### config.mk
export PLATFORM = asap7
export DESIGN_NAME = memory_stage
export DESIGN_NICKNAME = d
export VERILOG_FILES = /design/src/rtl/memory_stage_pkg.sv /design/src/rtl/memory_stage_load_align.sv /design/src/rtl/memory_stage.sv
export SDC_FILE = /design/constraint.sdc
export NUM_CORES = 1
export LEC_CHECK = 0
export ABC_AREA = 1
export BUFFER_PORTS_ARGS = -buffer_cell BUFx3_ASAP7_75t_R
export CORE_AREA = 0.5 0.5 20.5 20.7
export CORNER = BC
export CTS_BUF_LIST = BUFx4_ASAP7_75t_R
export DETAILED_ROUTE_END_ITERATION = 10
export DIE_AREA = 0 0 21 21.2
export GPL_TIMING_DRIVEN = 1
export HOLD_SLACK_MARGIN = 3.0
export MAX_ROUTING_LAYER = M5
export PLACE_DENSITY_LB_ADDON = 0.25
export RECOVER_POWER = 50
export SLEW_MARGIN = 10
export SYNTH_ARGS = -nofsm -noshare
export SYNTH_HDL_FRONTEND = slang
export SYNTH_SLANG_ARGS = --single-unit
### constraint.sdc
# times in ps, capacitances in fF
create_clock -name clk -period 330 [get_ports clk]
set_input_delay 49.5 -clock clk [delete_from_list [all_inputs] [get_ports clk]]
set_output_delay 49.5 -clock clk [all_outputs]
set_load 0.5 [all_outputs]
### src/rtl/memory_stage_pkg.sv
// memory_stage_pkg: size encodings, FSM states and byte-lane helpers for the MEM stage.
package memory_stage_pkg;
  localparam logic [1:0] SZ_B = 2'b00;
  localparam logic [1:0] SZ_H = 2'b01;
  localparam logic [1:0] SZ_W = 2'b10;
  localparam logic [1:0] SZ_D = 2'b11;
  localparam logic [7:0] BE_B = 8'h01;
  localparam logic [7:0] BE_H = 8'h03;
  localparam logic [7:0] BE_W = 8'h0F;
  localparam logic [7:0] BE_D = 8'hFF;
  typedef enum logic {ST_IDLE, ST_BUSY} state_e;
  function automatic logic [7:0] be_mask(input logic [1:0] sz);
    return sz == SZ_B ? BE_B : sz == SZ_H ? BE_H : sz == SZ_W ? BE_W : BE_D;
  endfunction
  function automatic logic misaligned(input logic [1:0] sz, input logic [2:0] off);
    return (sz >= SZ_H && off[0]) || (sz >= SZ_W && off[1:0] != 2'b00) || (sz == SZ_D && off != 3'b000);
  endfunction
endpackage

### src/rtl/memory_stage_load_align.sv
// load_align_unit: shifts a read doubleword down to the addressed byte and sign/zero extends it.
module load_align_unit
  import memory_stage_pkg::*;
#(
  parameter int XLEN = 64
) (
  input  logic [XLEN-1:0] rdata_i,
  input  logic [2:0]      off_i,
  input  logic [1:0]      size_i,
  input  logic            unsigned_i,
  output logic [XLEN-1:0] data_o
);
  logic [XLEN-1:0] s;
  always_comb begin
    s = rdata_i >> {off_i, 3'b000};
    data_o = size_i == SZ_B ? {{(XLEN-8){!unsigned_i && s[7]}}, s[7:0]}
           : size_i == SZ_H ? {{(XLEN-16){!unsigned_i && s[15]}}, s[15:0]}
           : size_i == SZ_W ? {{(XLEN-32){!unsigned_i && s[31]}}, s[31:0]}
           : s;
  end
endmodule

### src/rtl/memory_stage.sv
// memory_stage: pipeline MEM stage with valid/ready data-memory port, stall/timeout FSM and MEM/WB register.
module memory_stage
  import memory_stage_pkg::*;
#(
  parameter int XLEN           = 64,
  parameter int TIMEOUT_CYCLES = 16
) (
  input  logic            clk,
  input  logic            rst,
  input  logic            RegWriteEnM,
  input  logic            MemtoRegM,
  input  logic            JALM,
  input  logic            MemReadEnM,
  input  logic            MemWriteEnM,
  input  logic [1:0]      MemSizeM,
  input  logic [1:0]      LoadSizeM,
  input  logic            LoadUnsignedM,
  input  logic [4:0]      RdM,
  input  logic [XLEN-1:0] PcPlus4M,
  input  logic [XLEN-1:0] ReadData2M,
  input  logic [XLEN-1:0] ALUResultM,
  output logic            dmem_req,
  output logic            dmem_we,
  output logic [XLEN-1:0] dmem_addr,
  output logic [XLEN-1:0] dmem_wdata,
  output logic [7:0]      dmem_be,
  input  logic            dmem_ready,
  input  logic [XLEN-1:0] dmem_rdata,
  output logic            StallM,
  output logic            MisalignM,
  output logic            BusErrM,
  output logic            RegWriteEnW,
  output logic            MemtoRegW,
  output logic            JALW,
  output logic [4:0]      RdW,
  output logic [XLEN-1:0] ReadDataW,
  output logic [XLEN-1:0] ALUResultW,
  output logic [XLEN-1:0] PcPlus4W
);
  localparam int CW = $clog2(TIMEOUT_CYCLES + 1);
  state_e          state_q, state_d;
  logic [CW-1:0]   cnt_q, cnt_d;
  logic            op, busy, mis, timeout, done, bubble;
  logic [1:0]      sz;
  logic [2:0]      off;
  logic [XLEN-1:0] load_data;
  load_align_unit #(.XLEN(XLEN)) u_align (
    .rdata_i   (dmem_rdata),
    .off_i     (off),
    .size_i    (sz),
    .unsigned_i(LoadUnsignedM),
    .data_o    (load_data)
  );
  always_comb begin
    op         = MemReadEnM || MemWriteEnM;
    sz         = MemReadEnM ? LoadSizeM : MemSizeM;
    off        = ALUResultM[2:0];
    mis        = misaligned(sz, off);
    busy       = state_q == ST_BUSY;
    timeout    = busy && cnt_q == CW'(TIMEOUT_CYCLES);
    dmem_req   = !rst && (busy ? !timeout : op && !mis);
    dmem_we    = MemWriteEnM && !MemReadEnM;
    dmem_addr  = {ALUResultM[XLEN-1:3], 3'b000};
    dmem_wdata = ReadData2M << {off, 3'b000};
    dmem_be    = be_mask(sz) << off;
    StallM     = dmem_req && !dmem_ready;
    done       = dmem_req && dmem_ready;
    bubble     = timeout || (!busy && op && mis);
    state_d    = StallM ? ST_BUSY : ST_IDLE;
    cnt_d      = busy && StallM ? cnt_q + 1'b1 : '0;
  end
  always_ff @(posedge clk) begin
    if (rst) begin
      state_q     <= ST_IDLE;
      cnt_q       <= '0;
      MisalignM   <= 1'b0;
      BusErrM     <= 1'b0;
      RegWriteEnW <= 1'b0;
      MemtoRegW   <= 1'b0;
      JALW        <= 1'b0;
      RdW         <= '0;
      ReadDataW   <= '0;
      ALUResultW  <= '0;
      PcPlus4W    <= '0;
    end else begin
      state_q   <= state_d;
      cnt_q     <= cnt_d;
      MisalignM <= !busy && op && mis;
      BusErrM   <= timeout;
      if (StallM) begin
        RegWriteEnW <= 1'b0;
        MemtoRegW   <= 1'b0;
        JALW        <= 1'b0;
      end else begin
        RegWriteEnW <= RegWriteEnM && RdM != 5'd0 && !bubble;
        MemtoRegW   <= MemtoRegM && !bubble;
        JALW        <= JALM && !bubble;
        RdW         <= RdM;
        ALUResultW  <= ALUResultM;
        PcPlus4W    <= PcPlus4M;
      end
      if (done && MemReadEnM) ReadDataW <= load_data;
    end
  end
endmodule

==> impl_metrics.ini, run 1 <==
[outcome]
status = complete, no violations

[worst_setup_path]
r2r-start = cnt_q[2]$_SDFF_PP0_
critical_path.max_stage_delay_ps = 50
cp_max_fo = 13
rrSetupSlack_ps = 50
cpLargestDelayFamily = buffers and inverters
critical_path_buf_inv_count = 3
cp-startpoint = busy$_SDFF_PP0_
reg2reg_depth = 11
worst_path_max_delay_cell = DFFHQNx1
r2r_end = ReadDataW[8]$_SDFFE_PP0P_
path_cells = INVx1 -> AO21x1 -> NOR2x1 -> AOI21x1 -> NAND2x2 -> INVx2 -> BUFx3
worst-endpoint-arrival_ps = 248
cp-end-kind = output pin
critPathKind = reg -> out
required_ps = 281
cp-start-kind = flop

[pwr]
clkPwrFrac_pct = 29.3
p_switching_mw = 0.758
swShare_pct = 28.8
leakage_nw = 159
powerDensity_mw_per_mm2 = 10200
comb_power_share_pct = 30.3
ir_worst_vdd_mv = 3.67
seqPwrFrac_pct = 40.3
intPower_mw = 1.87
totalPowerFinal_mw = 2.63

[routing]
dr.pass1.iters = 4
vias = 18167
viasPerCell = 6.86
drtAntennaViolNets = 0
initialDrtViolationCount = 307
wl_per_cell_um = 2.27
wirelength_um = 6010
drc = 0

[cts]
cts_setup_buffers = 0
cts_root_buffer = BUFx4
clock_path_buffers = 3
path_clk_slew_ps = 13
h-tree-depth = 2
cts_buffers = 36
tritoncts = done
insertion_delay_ps = 67
clock-sinks = 208

[floorplanning]
die_x_um = 21
die_height_um = 21.2
rows = 74
die_area_um2 = 445
start_util_pct = 48.4
coreArea_um2 = 398
io_pins = 615

[placement]
io_buffers = 611
hpwl_um = 4370
placed_area_um2 = 240
gp_congestion = 0.648

[synth]
syn_area_per_cell_um2 = 0.110
ys_seq_area_share_pct = 31.5
synthTopCellsByArea = DFFHQNx1 32%, AO21x1 13%, NOR2x1 8.5%, AOI21x1 6.6%, BUFx2 6.1%
yosysTopAreaCell = DFFHQNx1
synth_top_cell_area_share_pct = 31.5
yosysWarnings = 1
ys_seq_elements = 208
syn_area_um2 = 193
synthCells = 1754
ys_types = 30

[timing]
fmax_mhz = 3360
maxSlewHeadroom_pct = 25.7
finalSetupTns_ps = 0
fin_crit_sh_pct = 90.3
rsz0062_at_grt = no
slew_viol_final = 0
finClkSkew_ps = 2.81
finalSetupViolCount = 0
fin_crit_ps = 298
worstMarginPinSlew_ps = 238
hold_violations = 0

[min_path]
hold_start = PcPlus4M[0]
min_to = PcPlus4W[0]$_SDFFE_PP0N_
min_path_type = in -> reg
whs_path_depth = 3

[cells_and_area]
area.growth.synth_to_final_pct = 34.4
fin_nets = 2749
drive_gt1_share_pct = 46.7
n_fill_cell = 2210
diodes = 0
finalInstanceArea_um2 = 259
post-route-util_pct = 65.0

[global_route]
grt_overflow = 0
grt_first_pass_wirelength_um = 8900
grt_pass1_vias = 16794
grt_max_degree = 93
grt_usage_pct = 20.2

[run]
drv_cap = 0
-- routing by layer --
layer	wire length, µm	part of all wire [%]	up-vias	global-route usage, %
M1	-	-	6993	-
M2	2040	34	9313	34.2
M5	266	4.4	0	4.40
M4	871	14	337	6.65
M6	0	0	0	-
M3	2840	47	1524	31.0
M7	0	0	-	-
-- cells by family after synthesis --
family,Yosys count,share of synthesized area (%)
buffers and inverters,452,13.8
DFF,208,31.5
other,1,0.0227
and+or+nand+nor,487,22.4
xor gates and xnor gates,1,0.0833
AOI/OAI and AO/OA,605,32.3
-- cell type report --
cell class / instances / area (µm²) / area share (%)
tie cells: 3 / 0.131 / 0.0507
clock inverters: 3 / 0.175 / 0.0676
multi-input cells: 1093 / 105 / 40.7
well taps: 148 / 4.32 / 1.67
clock buffers: 59 / 6.02 / 2.33
repair buffers: 873 / 70.7 / 27.3
flip-flops and latches: 208 / 60.7 / 23.4
inverters: 260 / 11.5 / 4.43
-- layout by cell type, fill, tap and decap left out --
cell type,n
AND2x2,117
AND3x1,30
AO21x1,288
AO21x2,6
AO221x1,11
AO22x1,19
AO32x1,9
AOI21x1,109
AOI22x1,2
BUFx2,496
BUFx24,2
BUFx3,361
BUFx4,59
BUFx6f,14
DFFHQNx1,208
INVx1,255
INVx2,6
INVx3,2
NAND2x1,118
NAND2x2,4
NAND3x1,1
NOR2x1,188
NOR2x2,2
OA211x2,18
OA21x2,54
OAI21x1,84
OAI22x1,5
OR2x2,26
OR5x1,1
TIELOx1,3
XOR2x2,1
-- Yosys cell counts --
library cell / instances
AO21x1: 288
INVx1: 256
DFFHQNx1: 208
NOR2x1: 188
BUFx2: 162
NAND2x1: 118
AND2x2: 117
AOI21x1: 109
OAI21x1: 84
OA21x2: 54
AND3x1: 30
OR2x2: 26
AO22x1: 19
OA211x2: 18
BUFx3: 17
AO221x1: 11
AO32x1: 9
BUFx6f: 8
AO21x2: 6
BUFx4f: 5
OAI22x1: 5
NAND2x2: 4
AOI22x1: 2
INVx2: 2
INVx3: 2
NOR2x2: 2
NAND3x1: 1
OR5x1: 1
TIELOx1: 1
XOR2x2: 1
-- flip-flops by register name, summed over array words and instances, names as in the netlist --
| signal | count |
|---|---|
| ALUResultW | 64 |
| PcPlus4W | 64 |
| ReadDataW | 64 |
| RdW | 5 |
| cnt_q | 5 |
| BusErrM | 1 |
| JALW | 1 |
| MemtoRegW | 1 |
| MisalignM | 1 |
| RegWriteEnW | 1 |
| busy | 1 |
-- through the flow --
stage               hold WS [ps]  std cells  setup WS, ps
floorplan                   35.1       1756          61.8
global placement            36.4       2357          51.3
detailed placement          36.1       2357          46.7
CTS                         3.05       2625          32.5
global route                3.00       2647          21.6
finish                      6.25       2647          32.1
-- repair_timing --
item / in CTS / in global routing
endpoints found under the hold margin: 133 / 22
resized for setup: 0 / 0
hold buffers: 206 / 22
-- tightest hold or removal path, delay by kind of cell --
| kind | cells | cell delay, ps |
|---|---|---|
| AOI/OAI and AO/OA | 1 | 13 |
| buffers and inverters | 2 | 22 |
-- power by group through the flow --
stage                     Clock (mW)  Combinational (mW)  Sequential (mW)
after global routing           0.805               0.826             1.06
final                          0.771               0.797             1.06
after detailed placement           0               0.753             1.09
after CTS                      0.771               0.811             1.06
after floorplan                    0               0.462             1.08
after global placement             0               0.749             1.09
-- how the worst max path moves through the flow --
stage	end	slack, ps	depth (start not counted)
floorplan	dmem_wdata[56]	62	9
global placement	ReadDataW[41]$_SDFFE_PP0P_	51	11
detailed placement	MemtoRegW$_SDFF_PP0_	47	9
CTS	StallM	33	8
global route	StallM	22	7
finish	StallM	32	7
Note: power is estimated with default switching activity, not from simulation.
==> inputs of run 2 (changes only) <==
--- a/config.mk
+++ b/config.mk
@@ -7,16 +7,17 @@
 export LEC_CHECK = 0
 export ABC_AREA = 1
 export BUFFER_PORTS_ARGS = -buffer_cell BUFx3_ASAP7_75t_R
-export CORE_AREA = 0.5 0.5 20.5 20.7
+export CORE_MARGIN = 0.5
+export CORE_UTILIZATION = 40
 export CORNER = BC
 export CTS_BUF_LIST = BUFx4_ASAP7_75t_R
 export DETAILED_ROUTE_END_ITERATION = 10
-export DIE_AREA = 0 0 21 21.2
 export GPL_TIMING_DRIVEN = 1
 export HOLD_SLACK_MARGIN = 3.0
 export MAX_ROUTING_LAYER = M5
 export PLACE_DENSITY_LB_ADDON = 0.25
 export RECOVER_POWER = 50
+export SETUP_SLACK_MARGIN = 20.0
 export SLEW_MARGIN = 10
 export SYNTH_ARGS = -nofsm -noshare
 export SYNTH_HDL_FRONTEND = slang
==> constraint.sdc (replaced) <==
# times in ps, capacitances in fF
create_clock -name clk -period 325 [get_ports clk]
set_input_delay 48.75 -clock clk [delete_from_list [all_inputs] [get_ports clk]]
set_output_delay 48.75 -clock clk [all_outputs]
set_load 0.5 [all_outputs]
==> run 2 against run 1 <==
Compared with the run above: design area up 0.84%; count of clock-buffer cells in the layout down 9; total power down 0.17%; first-iteration DRC count up 0.98%; global-route usage down 2.0 points; sequential share of layout area down 0.20 points; core utilization down 10 points; non-clock buffer count up 37; routed wire length up 7.7%; critical path depth up 2; largest cell class unchanged.
==> impl_metrics.ini, run 2 (synthesis results as in run 1) <==
[timing]
fin_crit_sh_pct = 91.7
hold_violations = 0
fmax_mhz = 3360
finClkSkew_ps = 4.63
maxSlewHeadroom_pct = 27.1
worstMarginPinSlew_ps = 233
fin_crit_ps = 298
slew_viol_final = 0
setup_ws_ps = 27.1
finalSetupViolCount = 0
finalSetupTns_ps = 0
rsz0062_at_grt = no

[cells_and_area]
mostFrequentLayoutCells = 524 x BUFx2, 366 x BUFx3, 288 x AO21x1
area.growth.synth_to_final_pct = 35.5
n_fill_cell = 2659
layout_commonest_cell = BUFx2
reg.largest.list = ALUResultW x64, PcPlus4W x64, ReadDataW x64
drive_gt1_share_pct = 47.4
fin_nets = 2787
post-route-util_pct = 54.5
finalInstanceArea_um2 = 261
diodes = 0

[routing]
initialDrtViolationCount = 310
viasPerCell = 6.85
wirelength_um = 6480
dr.pass1.iters = 4
drtAntennaViolNets = 0
drc = 0
wl_per_cell_um = 2.41
vias = 18427

[placement]
gp_congestion = 0.660
dp_slack_ps = 26.1
hpwl_um = 4790
io_buffers = 611
placed_area_um2 = 241

[worst_setup_path]
r2r-start = busy$_SDFF_PP0_
required_ps = 276
reg2reg_depth = 8
cp-start-kind = input port
cp-end-kind = output pin
critPathKind = in -> out
cp-startpoint = ALUResultM[0]
cp_max_fo = 33
endpoint = dmem_wdata[58]
r2r_end = cnt_q[4]$_SDFF_PP0_
worst-endpoint-arrival_ps = 249
rrSetupSlack_ps = 51

[run]
drv_cap = 0

[cts]
tritoncts = done
clock-sinks = 208
insertion_delay_ps = 68
cts_root_buffer = BUFx4
cts_buffers = 37
h-tree-depth = 2
path_clk_slew_ps = 13
clock_path_buffers = 3

[floorplanning]
coreArea_um2 = 478
die_area_um2 = 526
rows = 81
io_pins = 615
start_util_pct = 40.2
die_x_um = 22.9
die_height_um = 22.9

[global_route]
grt_max_degree = 75
grt_first_pass_wirelength_um = 9510
grt_pass1_vias = 17383
grt_usage_pct = 18.3
grt_overflow = 0

[outcome]
status = complete, no violations

[pwr]
leakage_nw = 160
ir_worst_vdd_mv = 9.16
totalPowerFinal_mw = 2.62
powerDensity_mw_per_mm2 = 10100

[min_path]
min_path_type = in -> reg
whs_path_depth = 3
[run 2: cell types whose count changed in the layout (fill, tap and decap cells not counted), sizes merged]
cell  change
INV       +3
BUF      +28
[run 2: worst min-delay path by stage]
stage                                     startpoint                          end
after global routing                  ALUResultM[57]  ALUResultW[57]$_SDFFE_PP0N_
after detailed placement  ALUResultW[1]$_SDFFE_PP0N_   ALUResultW[1]$_SDFFE_PP0N_
after global placement    ALUResultW[1]$_SDFFE_PP0N_   ALUResultW[1]$_SDFFE_PP0N_
final                                 ALUResultM[53]  ALUResultW[53]$_SDFFE_PP0N_
after floorplan           ALUResultW[0]$_SDFFE_PP0N_   ALUResultW[0]$_SDFFE_PP0N_
after CTS                             ALUResultM[29]  ALUResultW[29]$_SDFFE_PP0N_
[run 2: timing repair]
| action | in CTS | in global routing |
|---|---|---|
| gates resized for setup | 0 | 3 |
| hold buffers | 238 | 17 |
| setup buffers | 0 | 0 |
| endpoints found under the setup margin | 0 | 5 |
| hold endpoints to repair | 134 | 17 |
[run 2: worst max-delay path, stage by stage]
cell	delay [ps]
BUFx3	26
INVx4	22
BUFx6f	27
AO21x1	27
AND2x2	17
AO21x1	18
AND2x2	16
AO21x1	17
BUFx3	13
[run 2: layout make-up]
class,instances,area (µm²),area share (%)
Multi-Input combinational cell,1093,105,40.3
Timing Repair Buffer,910,73.1,28.0
Sequential cell,208,60.7,23.2
Inverter,260,11.5,4.42
Clock buffer,50,5.10,1.96
Tap cell,162,4.72,1.81
Clock inverter,6,0.379,0.145
Tie cell,3,0.131,0.0503
[run 2: where the power goes]
| group | internal, mW | total [mW] | leakage, nW | switching, mW |
|---|---|---|---|---|
| Sequential | 1.03 | 1.08 | 33.6 | 0.0410 |
| Clock | 0.370 | 0.727 | 4.03 | 0.357 |
| Combinational | 0.440 | 0.821 | 122 | 0.380 |
[run 2: layer usage]
metal | routed length (µm) | vias to the layer above | GRT usage (%)
M7 | 0 | - | -
M6 | 0 | 0 | -
M5 | 279 | 0 | 3.72
M4 | 868 | 326 | 6.55
M3 | 3200 | 1467 | 29.4
M2 | 2140 | 9572 | 28.9
M1 | - | 7062 | -
[run 2: through the flow]
step,cells,hold WS (ps)
after detailed placement,2381,36.6
after global routing,2692,3.74
after floorplan,1756,35.1
after global placement,2381,36.3
final,2692,8.97
after CTS,2675,3.05
==> inputs of run 3 (changes only) <==
--- a/config.mk
+++ b/config.mk
@@ -8,7 +8,7 @@
 export ABC_AREA = 1
 export BUFFER_PORTS_ARGS = -buffer_cell BUFx3_ASAP7_75t_R
 export CORE_MARGIN = 0.5
-export CORE_UTILIZATION = 40
+export CORE_UTILIZATION = 48
 export CORNER = BC
 export CTS_BUF_LIST = BUFx4_ASAP7_75t_R
 export DETAILED_ROUTE_END_ITERATION = 10
==> constraint.sdc (replaced) <==
# times in ps, capacitances in fF
create_clock -name clk -period 325 [get_ports clk]
set_input_delay 65 -clock clk [delete_from_list [all_inputs] [get_ports clk]]
set_output_delay 65 -clock clk [all_outputs]
set_load 0.5 [all_outputs]
==> run 3 against run 2 <==
Compared with the run above: setup slack worse by 5.3 ps; final cell count is 9.1% lower; core utilization is 6.5 points higher; critical path depth is 1 lower; sequential power hardly changed.
==> impl_metrics.ini, run 3 (synthesis results as in run 1) <==
[outcome]
status = complete, no violations

[timing]
slew_viol_final = 0
finalSetupTns_ps = 0
fin_crit_sh_pct = 93.3
maxSlewHeadroom_pct = 42.4
finalSetupViolCount = 0
hold_violations = 0
fmax_mhz = 3300
finClkSkew_ps = 4.85
worstMarginPinSlew_ps = 184
fin_crit_ps = 303
rsz0062_at_grt = no

[global_route]
grt_overflow = 0
grt_max_degree = 68
grt_pass1_vias = 15398
grt_first_pass_wirelength_um = 8140
grt_usage_pct = 18.8

[cells_and_area]
n_fill_cell = 2381
layout_commonest_cell = BUFx3
fin_nets = 2558
diodes = 0
mostFrequentLayoutCells = 371 x BUFx3, 288 x AO21x1, 285 x BUFx2
drive_gt1_share_pct = 42.1
regArea_um2 = 60.7
multi_input_area_um2 = 105
reg.largest.list = ALUResultW x64, PcPlus4W x64, ReadDataW x64
area.growth.synth_to_final_pct = 26.7

[floorplanning]
die_area_um2 = 442
die_x_um = 21.0
rows = 74
die_height_um = 21.0
coreArea_um2 = 399
start_util_pct = 48.2
io_pins = 615

[cts]
clock_path_buffers = 3
tritoncts = done
h-tree-depth = 2
path_clk_slew_ps = 14
insertion_delay_ps = 68
clock-sinks = 208
cts_buffers = 37
cts_root_buffer = BUFx4

[routing]
dr.pass1.iters = 4
route.m3.wl_um = 2490
drtAntennaViolNets = 0
drc = 0
vias = 16789
initialDrtViolationCount = 312
viasPerCell = 6.86
wl_per_cell_um = 2.26
highest_layer = M5
m2Wirelength_um = 1930
wirelength_um = 5540
route.m4.wl_um = 822

[worst_setup_path]
worst_path_max_delay_cell = BUFx2
critical_path.max_stage_delay_ps = 29
worst-endpoint-arrival_ps = 238
cp-start-kind = input port
path_cells = BUFx4f -> INVx5 -> BUFx2 -> OAI21x1 -> AOI21x1 -> NAND2x1 -> INVx2 -> BUFx3
required_ps = 260
cp-end-kind = output pin
critPathKind = in -> out
cp_max_fo = 23

[placement]
hpwl_um = 4450
gp_congestion = 0.668
io_buffers = 611

[min_path]
min_path_type = in -> reg

[pwr]
leakage_nw = 150
powerDensity_mw_per_mm2 = 10300
ir_worst_vdd_mv = 3.34
totalPowerFinal_mw = 2.51

[run]
drv_cap = 0
## run 3: area by class of cell
cell class	instances	area share, %
clock inverters	8	0.197
flip-flops and latches	208	24.9
repair buffers	681	23.3
clock buffers	46	1.93
multi-input cells	1093	43.2
well taps	148	1.77
tie cells	3	0.0538
inverters	260	4.73
## run 3: power breakdown
group          total (mW)  internal, mW  switching [mW]
sequential           1.07          1.03          0.0395
clock               0.688         0.342           0.346
combinational       0.749         0.392           0.356
total                2.51          1.77           0.742
## run 3: path summary, 6_finish.rpt
| path | start | end | slack (ps) | cells after the start |
|---|---|---|---|---|
| min | PcPlus4M[29] | PcPlus4W[29]$_SDFFE_PP0N_ | 7 | 2 |
| max | ALUResultM[0] | StallM | 22 | 8 |
| min reg2reg | ALUResultW[1]$_SDFFE_PP0N_ | ALUResultW[1]$_SDFFE_PP0N_ | 37 | 1 |
| max reg2reg | busy$_SDFF_PP0_ | ALUResultW[27]$_SDFFE_PP0N_ | 77 | 9 |
## run 3: per-layer routing
| layer | vias up | track usage [%] |
|---|---|---|
| M1 | 6602 | - |
| M6 | 0 | - |
| M5 | 0 | 4.36 |
| M2 | 8557 | 31.9 |
| M4 | 361 | 6.90 |
| M7 | - | - |
| M3 | 1269 | 27.8 |
## run 3: metrics by stage
step / std cells / hold slack [ps] / setup slack, ps / utilization, % / instance area, µm²
after global placement: 2375 / 36.3 / 9.91 / 60.4 / 241
after CTS: 2431 / 3.65 / 20.8 / 61.8 / 247
after floorplan: 1756 / 35.1 / 25.8 / - / 193
after global routing: 2447 / 3.04 / 17.5 / 61.1 / 244
after detailed placement: 2375 / 36.2 / 3.87 / 60.4 / 241
final: 2447 / 7.35 / 21.8 / 61.1 / 244
## run 3: what timing repair did
action | CTS | global route
setup endpoints to repair | 4 | 12
resized for setup | 1 | 3
hold buffers | 2 | 16
endpoints found under the hold margin | 2 | 16
setup buffers | 0 | 0
## run 3: critical path, delay by kind of cell
kind                   cells  cell delay [ps]
AOI/OAI and AO/OA          2               42
buffers and inverters      5               89
and+or+nand+nor            1               29
